--- src/rtl/armleocpu_axi_lite_initiator.sv ---
// Single-outstanding AXI4-Lite initiator: turns one valid/ready command into one
// AXI4-Lite read or write and returns exactly one response per command.
module armleocpu_axi_lite_initiator #(
  parameter int unsigned ADDR_WIDTH  = 16,
  parameter int unsigned CHECK_ALIGN = 1
) (
  input  logic                  clk,
  input  logic                  rst,

  input  logic                  req_valid,
  output logic                  req_ready,
  input  logic                  req_write,
  input  logic [ADDR_WIDTH-1:0] req_addr,
  input  logic [31:0]           req_wdata,
  input  logic [3:0]            req_wstrb,

  output logic                  rsp_valid,
  input  logic                  rsp_ready,
  output logic [31:0]           rsp_rdata,
  output logic [1:0]            rsp_resp,

  output logic [ADDR_WIDTH-1:0] AXI_AWADDR,
  output logic                  AXI_AWVALID,
  input  logic                  AXI_AWREADY,
  output logic [31:0]           AXI_WDATA,
  output logic [3:0]            AXI_WSTRB,
  output logic                  AXI_WVALID,
  input  logic                  AXI_WREADY,
  input  logic [1:0]            AXI_BRESP,
  input  logic                  AXI_BVALID,
  output logic                  AXI_BREADY,

  output logic [ADDR_WIDTH-1:0] AXI_ARADDR,
  output logic                  AXI_ARVALID,
  input  logic                  AXI_ARREADY,
  input  logic [31:0]           AXI_RDATA,
  input  logic [1:0]            AXI_RRESP,
  input  logic                  AXI_RVALID,
  output logic                  AXI_RREADY
);

  localparam int unsigned DATA_WIDTH = 32;
  localparam int unsigned STRB_WIDTH = DATA_WIDTH / 8;
  localparam logic [1:0]  RESP_SLVERR = 2'b10;

  typedef enum logic [2:0] {
    IDLE,
    WRITE_ADDR_DATA,
    WRITE_RESP,
    READ_ADDR,
    READ_DATA,
    RESPOND
  } state_t;

  state_t                  state;
  logic [ADDR_WIDTH-1:0]   addr_q;
  logic [DATA_WIDTH-1:0]   wdata_q;
  logic [STRB_WIDTH-1:0]   wstrb_q;
  logic                    aw_done;
  logic                    w_done;
  logic                    misaligned;
  logic                    aw_hs;
  logic                    w_hs;

  assign req_ready  = (state == IDLE);
  assign misaligned = (CHECK_ALIGN != 0) && (req_addr[1:0] != 2'b00);
  assign aw_hs      = AXI_AWVALID && AXI_AWREADY;
  assign w_hs       = AXI_WVALID && AXI_WREADY;

  // One latched address serves both channels since only one transaction is ever in flight.
  assign AXI_AWADDR = addr_q;
  assign AXI_ARADDR = addr_q;
  assign AXI_WDATA  = wdata_q;
  assign AXI_WSTRB  = wstrb_q;

  always_ff @(posedge clk or posedge rst) begin
    if (rst) begin
      state       <= IDLE;
      addr_q      <= '0;
      wdata_q     <= '0;
      wstrb_q     <= '0;
      aw_done     <= 1'b0;
      w_done      <= 1'b0;
      AXI_AWVALID <= 1'b0;
      AXI_WVALID  <= 1'b0;
      AXI_BREADY  <= 1'b0;
      AXI_ARVALID <= 1'b0;
      AXI_RREADY  <= 1'b0;
      rsp_valid   <= 1'b0;
      rsp_rdata   <= '0;
      rsp_resp    <= '0;
    end else begin
      case (state)
        IDLE: begin
          if (req_valid) begin
            addr_q  <= req_addr;
            wdata_q <= req_wdata;
            wstrb_q <= req_wstrb;
            if (misaligned) begin
              rsp_valid <= 1'b1;
              rsp_rdata <= '0;
              rsp_resp  <= RESP_SLVERR;
              state     <= RESPOND;
            end else if (req_write) begin
              AXI_AWVALID <= 1'b1;
              AXI_WVALID  <= 1'b1;
              aw_done     <= 1'b0;
              w_done      <= 1'b0;
              state       <= WRITE_ADDR_DATA;
            end else begin
              AXI_ARVALID <= 1'b1;
              state       <= READ_ADDR;
            end
          end
        end

        // AW and W complete independently, in either order or together.
        WRITE_ADDR_DATA: begin
          if (aw_hs) begin
            AXI_AWVALID <= 1'b0;
            aw_done     <= 1'b1;
          end
          if (w_hs) begin
            AXI_WVALID <= 1'b0;
            w_done     <= 1'b1;
          end
          if ((aw_done || aw_hs) && (w_done || w_hs)) begin
            AXI_BREADY <= 1'b1;
            state      <= WRITE_RESP;
          end
        end

        WRITE_RESP: begin
          if (AXI_BVALID) begin
            AXI_BREADY <= 1'b0;
            rsp_valid  <= 1'b1;
            rsp_rdata  <= '0;
            rsp_resp   <= AXI_BRESP;
            state      <= RESPOND;
          end
        end

        READ_ADDR: begin
          if (AXI_ARREADY) begin
            AXI_ARVALID <= 1'b0;
            AXI_RREADY  <= 1'b1;
            state       <= READ_DATA;
          end
        end

        READ_DATA: begin
          if (AXI_RVALID) begin
            AXI_RREADY <= 1'b0;
            rsp_valid  <= 1'b1;
            rsp_rdata  <= AXI_RDATA;
            rsp_resp   <= AXI_RRESP;
            state      <= RESPOND;
          end
        end

        RESPOND: begin
          if (rsp_ready) begin
            rsp_valid <= 1'b0;
            state     <= IDLE;
          end
        end

        default: state <= IDLE;
      endcase
    end
  end

endmodule

--- config.mk ---
export PLATFORM = ihp-sg13g2
export DESIGN_NAME = armleocpu_axi_lite_initiator
export DESIGN_NICKNAME = d
export VERILOG_FILES = /design/src/rtl/armleocpu_axi_lite_initiator.sv
export SDC_FILE = /design/constraint.sdc
export NUM_CORES = 1
export LEC_CHECK = 0
export ABC_AREA = 1
export BUFFER_PORTS_ARGS = -buffer_cell sg13g2_buf_2
export CORE_MARGIN = 20
export CORE_UTILIZATION = 53
export DETAILED_ROUTE_END_ITERATION = 6
export PLACE_DENSITY = 0.88
export SLEW_MARGIN = 20
export SYNTH_ARGS = -nofsm -noshare
export SYNTH_HDL_FRONTEND = slang
export SYNTH_SLANG_ARGS = --single-unit
--- constraint.sdc ---
create_clock -name clk -period 6.3 [get_ports clk]
set_input_delay 0.63 -clock clk [delete_from_list [all_inputs] [get_ports clk]]
set_output_delay 0.63 -clock clk [all_outputs]
set_load 0.1 [all_outputs]
==> flow_metrics.env, run 1 <==
export IMPL_arrival_ns=2.07
export IMPL_ys_ff_latch=97
export IMPL_crit_path_end_kind="flip-flop"
export IMPL_ir_drop_mv=4.55
export IMPL_synth_top_area_cell="dfrbpq_1"
export IMPL_design_core_area_mm2=0.0145
export IMPL_fp_dieH_um=164
export IMPL_synth_area_mm2=0.00810
export IMPL_grt_pass1_vias=3790
export IMPL_avgViaCountPerCell=5.61
export IMPL_crit_type="reg2reg"
export IMPL_clk_pin_slew_ns=0.04
export IMPL_syn_nets=514
export IMPL_gp_congestion=0.555
export IMPL_grt_max_degree=17
export IMPL_clock_skew_ns=0.00363
export IMPL_min_delay_start="rsp_resp[0]"
export IMPL_overflow=0
export IMPL_fmax_ghz=0.539
export IMPL_final_common_cell="buf_2"
export IMPL_clk_latency_ns=0.33
export IMPL_multiInputGateArea_mm2=0.00289
export IMPL_io_buffers=206
export IMPL_hp_class="reg2reg"
export IMPL_worstReg2RegEnd="rsp_rdata[25]"
export IMPL_dr_wl_metal4_um=413
export IMPL_final_cell_mix="206 x buf_2, 97 x dfrbpq_1, 59 x nand2_2, 50 x mux2_1, 49 x nand2_1"
export IMPL_period_needed_ns=1.86
export IMPL_cts_sinks=97
export IMPL_reg2reg_slack_ns=4.44
export IMPL_min_path_cells=2
export IMPL_drv_slew=0
export IMPL_cts_max_level=4
export IMPL_r2r_cells=10
export IMPL_setup_violations=0
export IMPL_violations="fanout limit"
export IMPL_finalSetupTns_ns=0
export IMPL_drt_iter0_drc=200
export IMPL_wl_metal3_um=6830
export IMPL_worstMarginPinSlew_ns=0.357
export IMPL_routed_via_count=3694
export IMPL_postCtsResizedCells=0
export IMPL_grt_pass1_wl_um=28600
export IMPL_nNetsFinal=744
export IMPL_postCtsSetupBuffers=0
export IMPL_numCtsBuffers=17
export IMPL_worst_ep_required_time_ns=6.52
export IMPL_cts_hold_buf=0
export IMPL_tritoncts="built"
export IMPL_fillers=651
export IMPL_drive_above_1_share_pct=43.6
export IMPL_antenna_found_initial=0
export IMPL_n_antenna_cell=0
export IMPL_drc=0
export IMPL_pin_count=207
export IMPL_synth_cell_types=21
export IMPL_synth_seq_area_share_pct=58.7
export IMPL_start_kind="flip-flop"
export IMPL_antenna_left=0
export IMPL_dieArea_mm2=0.0268
export IMPL_cp_max_fo=8
export IMPL_leakage_nw=332
export IMPL_status="finished with violations"
export IMPL_finalHoldViolCount=0
export IMPL_min_to="rsp_resp[0]"
export IMPL_cts_root_buf="buf_4"
export IMPL_power_density_mw_per_mm2=359
export IMPL_reg2reg_from="state[1]"
export IMPL_areaGrowthSynthToFinish_pct=28.2
export IMPL_period_share_pct=29.5
export IMPL_synthCells=416
export IMPL_grt_setup_unrepaired="no"
export IMPL_fin_util_pct=71.8
export IMPL_drt_total_wl_um=19200
export IMPL_initial_core_util_pct=56.0
export IMPL_dr_pass1_iters=5
export IMPL_grt_util_all_layers_pct=9.61
export IMPL_regArea_mm2=0.00475
export IMPL_wire_per_inst_um=29.1
export IMPL_maxCapViolations=0
export IMPL_ys_warn_count=1
export IMPL_rows=31
export IMPL_wl_metal2_um=11900
export IMPL_nWellTaps=0
export IMPL_dpl_hpwl_um=16000
export IMPL_die_x_um=164
export IMPL_drv_fanout=1
export IMPL_yosys_top_cells_area="dfrbpq_1 59%, mux2_1 11%, nand2_2 7.9%"
export IMPL_top_layer_used="Metal4"
export IMPL_relSlewSlack_pct=85.8
export IMPL_syn_area_per_cell_um2=19.5
export IMPL_cts_buffer_depth=2
export IMPL_synth_top_area_share_pct=58.7
[metrics by stage]
step / area, um2 / hold WS [ns] / worst slack (ns) / std cells / power, mW
after floorplan: 8100 / 0.274 / 3.79 / 416 / 3.01
after global placement: 9910 / 0.274 / 4.28 / 627 / 3.35
after detailed placement: 9910 / 0.275 / 4.20 / 627 / 3.39
after CTS: 10400 / 0.286 / 4.43 / 659 / 3.75
after global routing: 10400 / 0.299 / 4.25 / 659 / 3.86
final: 10400 / 0.284 / 4.44 / 659 / 3.73
[registers in the layout, summed over array words and instances (netlist names), 2 cells and up]
register	count
AXI_WDATA	32
rsp_resp	2
AXI_WSTRB	4
state	3
AXI_ARADDR	16
rsp_rdata	32
[layout make-up]
class                      count  area share [%]
timing repair buffer         247            20.9
multi-input combinational    266            27.8
clock inverter                15           0.787
sequential                    97            45.8
inverter                      17           0.961
clock buffer                  17            3.78
[worst max-delay path by stage]
stage | from | end | slack, ns | cells past startpoint
detailed placement | req_addr[1] | rsp_rdata[25] | 4.20 | 11
global placement | req_addr[1] | rsp_rdata[25] | 4.28 | 11
floorplan | rst | AXI_ARADDR[0] | 3.79 | 1
CTS | state[2] | rsp_rdata[27] | 4.43 | 9
global route | state[0] | rsp_rdata[27] | 4.25 | 10
finish | state[1] | rsp_rdata[25] | 4.44 | 10
[logic make-up after synthesis]
family	Yosys count	share of synthesized area [%]
DFF	97	58.7
AOI/OAI and AO/OA	15	1.72
muxes	50	11.2
and+or+nand+nor	201	22.7
buffers and inverters	53	5.67
[power by group]
part	switching (mW)	internal [mW]
logic	1.56	0.426
registers	0.130	1.26
clock network	0.155	0.199
[worst max-delay path: stages, from the launching register on]
cell	delay, ns
dfrbpq_1	0.25
inv_2	0.07
nand3_1	0.31
nor2_2	0.12
nor3_2	0.11
nand2_2	0.09
buf_1	0.16
buf_1	0.23
buf_1	0.27
nand2_2	0.09
nand2_2	0.04
[cells in the mapped netlist]
master     n
buf_2      9
buf_8      5
nand2b_1   3
inv_4      1
a21oi_1    6
a22oi_1    2
nand4_1    1
nor3_2     2
nor2_2     1
nor2b_1   34
nand2_2   59
nor3_1     1
inv_1     15
buf_1     22
nand3_1   41
nand2_1   49
nor2_1    10
mux2_1    50
dfrbpq_1  97
inv_2      1
o21ai_1    7
[metal layers]
layer / vias to the layer above / track usage (%)
Metal5: - / 0
Metal4: 0 / 0
Metal3: 92 / 12.1
Metal2: 1706 / 28.3
Metal1: 1896 / -
Power figures use the tool's default switching activity.
==> run 2, diff against run 1 <==
--- a/config.mk
+++ b/config.mk
@@ -5,12 +5,12 @@
 export SDC_FILE = /design/constraint.sdc
 export NUM_CORES = 1
 export LEC_CHECK = 0
-export ABC_AREA = 1
+export ABC_AREA = 0
 export BUFFER_PORTS_ARGS = -buffer_cell sg13g2_buf_2
 export CORE_MARGIN = 20
-export CORE_UTILIZATION = 53
+export CORE_UTILIZATION = 48
 export DETAILED_ROUTE_END_ITERATION = 6
-export PLACE_DENSITY = 0.88
+export PLACE_DENSITY = 0.81
 export SLEW_MARGIN = 20
 export SYNTH_ARGS = -nofsm -noshare
 export SYNTH_HDL_FRONTEND = slang
==> constraint.sdc (replaced) <==
create_clock -name clk -period 1.76 [get_ports clk]
set_input_delay 0.176 -clock clk [delete_from_list [all_inputs] [get_ports clk]]
set_output_delay 0.176 -clock clk [all_outputs]
set_load 0.1 [all_outputs]
==> run 2 against run 1 <==
The run still ends with fanout limit unresolved. Power rose to 3.4 times the previous value. Sequential power rose to 3.4 times the previous value. Cell count down 12%. Clock skew up 0.0045 ns. Core utilization down 5.4 points. Worst setup slack worse by 4.1 ns.
==> flow_metrics.env, run 2 <==
export IMPL_status="finished with violations"
export IMPL_violations="fanout limit"
export IMPL_setup_ws_ns=0.363
export IMPL_synth_seq_area_share_pct=61.7
export IMPL_die_x_um=167
export IMPL_maxCapViolations=0
export IMPL_pwr_share_clk_pct=10.3
export IMPL_ir_drop_mv=21.9
export IMPL_n_antenna_cell=0
export IMPL_cts_sinks=97
export IMPL_nNetsFinal=665
export IMPL_period_needed_ns=1.40
export IMPL_switching_share_pct=46.6
export IMPL_overflow=0
export IMPL_postCtsSetupBuffers=0
export IMPL_period_share_pct=79.4
export IMPL_place_ws_ns=0.372
export IMPL_nWellTaps=0
export IMPL_worst_ep_required_time_ns=1.98
export IMPL_critPathTopFamily="buffers and inverters"
export IMPL_fp_dieH_um=167
export IMPL_synth_top_area_share_pct=61.7
export IMPL_worstMarginPinSlew_ns=0.258
export IMPL_synth_cell_types=25
export IMPL_arrival_ns=1.62
export IMPL_seqPwrFrac_pct=37.9
export IMPL_path_buf_inv=3
export IMPL_p_sw_mw=5.82
export IMPL_power_density_mw_per_mm2=1230
export IMPL_fillers=680
export IMPL_yosys_top_cells_area="dfrbpq_1 62%, mux2_1 21%, and2_1 4.0%"
export IMPL_cts_hold_buf=0
export IMPL_design_core_area_mm2=0.0153
export IMPL_cts_buffer_depth=2
export IMPL_drt_iter0_drc=175
export IMPL_start_kind="flip-flop"
export IMPL_drv_fanout=1
export IMPL_ys_ff_latch=97
export IMPL_finalHoldViolCount=0
export IMPL_dieArea_mm2=0.0278
export IMPL_crit_path_end_kind="flip-flop"
export IMPL_antenna_left=0
export IMPL_syn_nets=423
export IMPL_synth_top_cells_by_count="97 x dfrbpq_1, 88 x mux2_1, 34 x and2_1"
export IMPL_wl_metal2_um=9130
export IMPL_synthCells=325
export IMPL_path_common_cell="buf_1"
export IMPL_slowest_delay_ns=0.24
export IMPL_syn_area_per_cell_um2=23.7
export IMPL_synth_top_area_cell="dfrbpq_1"
export IMPL_fmax_ghz=0.716
export IMPL_grt_setup_unrepaired="no"
export IMPL_initial_core_util_pct=50.5
export IMPL_numCtsBuffers=17
export IMPL_synth_area_mm2=0.00771
export IMPL_tritoncts="built"
export IMPL_cp_max_fo=8
export IMPL_crit_type="reg2reg"
export IMPL_hp_class="in2reg"
export IMPL_clk_pin_slew_ns=0.04
export IMPL_slowest_stage="buf_1"
export IMPL_leakage_nw=406
export IMPL_final_common_cell="buf_2"
export IMPL_grt_max_degree=17
export IMPL_synth_most_common_cell="dfrbpq_1"
export IMPL_drv_slew=0
export IMPL_antenna_found_initial=0
export IMPL_routed_via_count=3141
export IMPL_setup_violations=0
export IMPL_ys_warn_count=1
export IMPL_postCtsResizedCells=0
export IMPL_io_buffers=206
export IMPL_rows=32
export IMPL_path_cells="buf_1, nor3_2, and2_1, buf_2, buf_1, mux2_1"
export IMPL_drive_above_1_share_pct=40.2
export IMPL_avgViaCountPerCell=5.42
export IMPL_clock_skew_ns=0.00817
export IMPL_grt_pass1_vias=3401
export IMPL_finalSetupTns_ns=0
export IMPL_wl_metal3_um=9080
export IMPL_ys_flop_type="dfrbpq_1"
export IMPL_grt_util_all_layers_pct=8.50
export IMPL_wire_per_inst_um=31.6
export IMPL_power_frac_comb_pct=51.9
export IMPL_cell_internal_pwr_mw=6.67
export IMPL_dr_pass1_iters=4
export IMPL_cts_root_buf="buf_4"
export IMPL_cts_max_level=4
export IMPL_grt_pass1_wl_um=26000
export IMPL_relSlewSlack_pct=89.7
export IMPL_dr_wl_metal4_um=132
export IMPL_drt_total_wl_um=18300
export IMPL_final_cell_mix="208 x buf_2, 97 x dfrbpq_1, 88 x mux2_1, 37 x buf_1, 34 x and2_1"
export IMPL_dpl_hpwl_um=14900
export IMPL_gp_congestion=0.652
export IMPL_pin_count=207
export IMPL_drc=0
export IMPL_clk_latency_ns=0.34
export IMPL_areaGrowthSynthToFinish_pct=31.6
-- run 2: cell count changes after synthesis, sizes merged, moves of 6 or more --
cell   delta
nand2   -105
mux2     +38
nand3    -38
and2     +34
nor2b    -27
a21oi    +11
inv       -6
-- run 2: worst register-to-register path, delay by kind of cell, from the launching register on --
| kind | cells | stage delay [ns] |
|---|---|---|
| buffers and inverters | 3 | 0.54 |
| flip-flops | 1 | 0.19 |
| multiplexers | 1 | 0.23 |
| AND/OR/NAND/NOR | 2 | 0.33 |
-- run 2: cell type report --
type	count	area, um2	share of cell area, %
Clock buffer	17	392	3.87
Clock inverter	15	81.6	0.805
Inverter	11	61.7	0.608
Multi-Input combinational cell	184	2500	24.7
Sequential cell	97	4750	46.9
Timing Repair Buffer	256	2350	23.2
-- run 2: logic make-up after synthesis --
group / after synthesis / synth area share [%]
compound gates: 34 / 4.33
buf+inv: 44 / 5.96
flops: 97 / 61.7
mux: 88 / 20.7
simple gates: 62 / 7.32
-- run 2: path summary, 6_finish.rpt --
kind | depth (start not counted) | to | slack [ns] | startpoint
hold reg to reg | 2 | AXI_ARVALID | 0.31 | AXI_ARVALID
setup / recovery | 6 | AXI_WSTRB[0] | 0.36 | state[2]
hold / removal | 2 | AXI_WDATA[7] | 0.03 | req_wdata[7]
max in group asynchronous | 4 | AXI_WDATA[29] | 1.10 | rst
min in group asynchronous | 2 | AXI_WDATA[15] | 0.10 | rst
setup reg to reg | 6 | AXI_WSTRB[0] | 0.36 | state[2]
-- run 2: metal layers --
metal / track usage [%] / share of wire [%] / vias to the layer above
Metal1: - / - / 1676
Metal4: 0 / 0.72 / 0
Metal2: 19.2 / 50 / 1429
Metal3: 15.2 / 49 / 36
Metal5: 0 / 0 / -
-- run 2: stage by stage --
stage                     utilization [%]  power [mW]  hold slack [ns]  cells  instance area [um2]
after detailed placement             62.3        11.2            0.296    539                 9520
after global routing                 66.4        12.9         -0.00259    580                10100
after floorplan                         -        10.1            0.277    325                 7710
after CTS                            65.4        12.5           0.0104    571                 9990
final                                66.4        12.5           0.0303    580                10100
after global placement               62.3        11.1            0.287    539                 9520
-- run 2: power by group through the flow --
stage	Sequential [mW]	Combinational [mW]	Clock (mW)
after floorplan	7.80	2.25	0
after global placement	4.72	6.39	0
after detailed placement	4.76	6.46	0
after CTS	4.73	6.48	1.30
after global routing	4.81	6.69	1.38
final	4.73	6.48	1.28
==> run 3, diff against run 2 <==
--- a/config.mk
+++ b/config.mk
@@ -5,12 +5,12 @@
 export SDC_FILE = /design/constraint.sdc
 export NUM_CORES = 1
 export LEC_CHECK = 0
-export ABC_AREA = 0
+export ABC_AREA = 1
 export BUFFER_PORTS_ARGS = -buffer_cell sg13g2_buf_2
 export CORE_MARGIN = 20
-export CORE_UTILIZATION = 48
+export CORE_UTILIZATION = 44
 export DETAILED_ROUTE_END_ITERATION = 6
-export PLACE_DENSITY = 0.81
+export PLACE_DENSITY = 0.77
 export SLEW_MARGIN = 20
 export SYNTH_ARGS = -nofsm -noshare
 export SYNTH_HDL_FRONTEND = slang
==> constraint.sdc (replaced) <==
create_clock -name clk -period 1.2 [get_ports clk]
set_input_delay 0.12 -clock clk [delete_from_list [all_inputs] [get_ports clk]]
set_output_delay 0.12 -clock clk [all_outputs]
set_load 0.1 [all_outputs]
==> run 3 against run 2 <==
The flow still finishes with violations (fanout limit). Core utilization decreased by 2.5 points. Global-route usage up 0.90 points. Sequential power up 54%. Worst setup slack got worse by 0.31 ns. Register-to-register slack worse by 0.26 ns. Clock skew is 0.0036 ns lower. Critical path type is now reg2out. Critical endpoint is now req_ready. Largest power group unchanged.
==> flow_metrics.env, run 3 (same netlist as run 1, synthesis figures left out) <==
export IMPL_status="finished with violations"
export IMPL_violations="fanout limit"
export IMPL_design_core_area_mm2=0.0179
export IMPL_cts_root_buf="buf_4"
export IMPL_initial_core_util_pct=45.2
export IMPL_fp_dieH_um=176
export IMPL_grt_util_all_layers_pct=9.40
export IMPL_clk_latency_ns=0.33
export IMPL_setup_ws_ns=0.0545
export IMPL_min_path_cells=4
export IMPL_worstMarginPinSlew_ns=0.298
export IMPL_maxCapViolations=0
export IMPL_antenna_found_initial=0
export IMPL_final_common_cell="buf_2"
export IMPL_drt_iter0_drc=185
export IMPL_dr_pass1_iters=4
export IMPL_io_buffers=206
export IMPL_avgViaCountPerCell=5.42
export IMPL_regArea_mm2=0.00476
export IMPL_dieArea_mm2=0.0309
export IMPL_leakage_nw=511
export IMPL_fin_cells=724
export IMPL_fin_hold_ws_ns=0.0350
export IMPL_path_cells="nor3_2, buf_1, buf_4"
export IMPL_cp_max_fo=8
export IMPL_routed_via_count=3923
export IMPL_finalHoldViolCount=0
export IMPL_nWellTaps=0
export IMPL_tritoncts="built"
export IMPL_period_share_pct=95.5
export IMPL_clk_pin_slew_ns=0.04
export IMPL_min_delay_start="AXI_RDATA[5]"
export IMPL_pin_count=207
export IMPL_drive_above_1_share_pct=44.2
export IMPL_reg2reg_slack_ns=0.10
export IMPL_setup_violations=0
export IMPL_dpl_hpwl_um=16100
export IMPL_arrival_ns=1.03
export IMPL_numCtsBuffers=17
export IMPL_crit_path_end_kind="output pin"
export IMPL_grt_max_degree=17
export IMPL_crit_type="reg2out"
export IMPL_drt_total_wl_um=22100
export IMPL_worst_ep_required_time_ns=1.08
export IMPL_finalSetupTns_ns=0
export IMPL_ir_drop_mv=19.9
export IMPL_nNetsFinal=809
export IMPL_clock_skew_ns=0.00459
export IMPL_worstReg2RegEnd="rsp_rdata[0]"
export IMPL_fillers=833
export IMPL_antenna_left=0
export IMPL_grt_setup_unrepaired="yes"
export IMPL_hp_class="in2reg"
export IMPL_cts_max_level=4
export IMPL_cts_buffer_depth=2
export IMPL_grt_pass1_wl_um=32100
export IMPL_relSlewSlack_pct=88.1
export IMPL_start_kind="flip-flop"
export IMPL_overflow=0
export IMPL_wire_per_inst_um=30.6
export IMPL_place_inst=640
export IMPL_n_antenna_cell=0
export IMPL_period_needed_ns=1.15
export IMPL_min_to="rsp_rdata[5]"
export IMPL_rows=35
export IMPL_reg2reg_from="state[2]"
export IMPL_slowest_stage="dfrbpq_2"
export IMPL_grt_pass1_vias=4173
export IMPL_fmax_ghz=0.873
export IMPL_drv_fanout=1
export IMPL_die_x_um=176
export IMPL_final_cell_mix="219 x buf_2, 94 x dfrbpq_1, 64 x nand2_2, 51 x dlygate4sd3_1, 50 x mux2_1"
export IMPL_areaGrowthSynthToFinish_pct=41.2
export IMPL_place_ws_ns=0.0190
export IMPL_power_density_mw_per_mm2=1760
export IMPL_multiInputGateArea_mm2=0.00292
export IMPL_cts_sinks=97
export IMPL_gp_congestion=0.606
export IMPL_drv_slew=0
export IMPL_r2r_cells=8
export IMPL_path_buf_inv=2
export IMPL_critPathTopFamily="buffers and inverters"
export IMPL_slowest_delay_ns=0.23
export IMPL_drc=0
run 3: cell types whose count changed in the layout (fill, tap and decap cells not counted), sizes merged, moves of 6 or more:
cell,previous run,this run
a21oi,17,6
and2,34,0
buf,264,278
dlygate4sd3,9,51
inv,26,32
mux2,88,50
nand2,3,108
nand3,3,41
nor2b,7,34
run 3: power by group:
group          switching [mW]  internal (mW)
sequential              0.697           6.60
clock                   0.870           1.04
combinational            8.40           2.51
run 3: area by class of cell:
type	count	share of cell area [%]
Sequential cell	97	41.6
Inverter	17	0.904
Multi-Input combinational cell	266	25.5
Clock buffer	17	3.43
Clock inverter	15	0.714
Timing Repair Buffer	312	27.8
run 3: tightest hold or removal path: cells and delay by family:
kind | cells | cell delay [ns]
simple gates | 3 | 0.14
buf+inv | 1 | 0.06
run 3: what timing repair did:
item,CTS,global route
resized for setup,0,9
hold buffers,49,2
endpoints found under the setup margin,0,34
setup buffers,0,1
hold endpoints to repair,49,2
run 3: worst max-delay path by stage:
stage	startpoint	depth (start not counted)	slack (ns)	to
3_3_place_gp	req_addr[1]	9	0.12	rsp_resp[0]
2_1_floorplan	state[2]	5	-0.25	AXI_ARADDR[2]
5_1_grt	state[0]	8	-0.002	state[1]
4_1_cts	state[2]	8	0.007	rsp_resp[0]
3_5_place_dp	state[2]	8	0.02	rsp_resp[0]
6_report	state[2]	3	0.05	req_ready
run 3: per-stage QoR:
step	area (um2)	total power, mW	util [%]
2_1_floorplan	8150	15.9	-
3_3_place_gp	10100	17.8	56.2
3_5_place_dp	10100	18.0	56.3
4_1_cts	11400	20.0	63.4
5_1_grt	11400	20.8	63.9
6_report	11400	20.1	63.9
run 3: metal layers:
layer / track usage (%) / part of all wire (%) / vias up / routed length [um]
Metal5: 0 / 0 / - / 0
Metal4: 0.530 / 1.7 / 0 / 378
Metal3: 14.4 / 43 / 52 / 9620
Metal2: 23.9 / 55 / 1848 / 12100
Metal1: - / - / 2023 / -
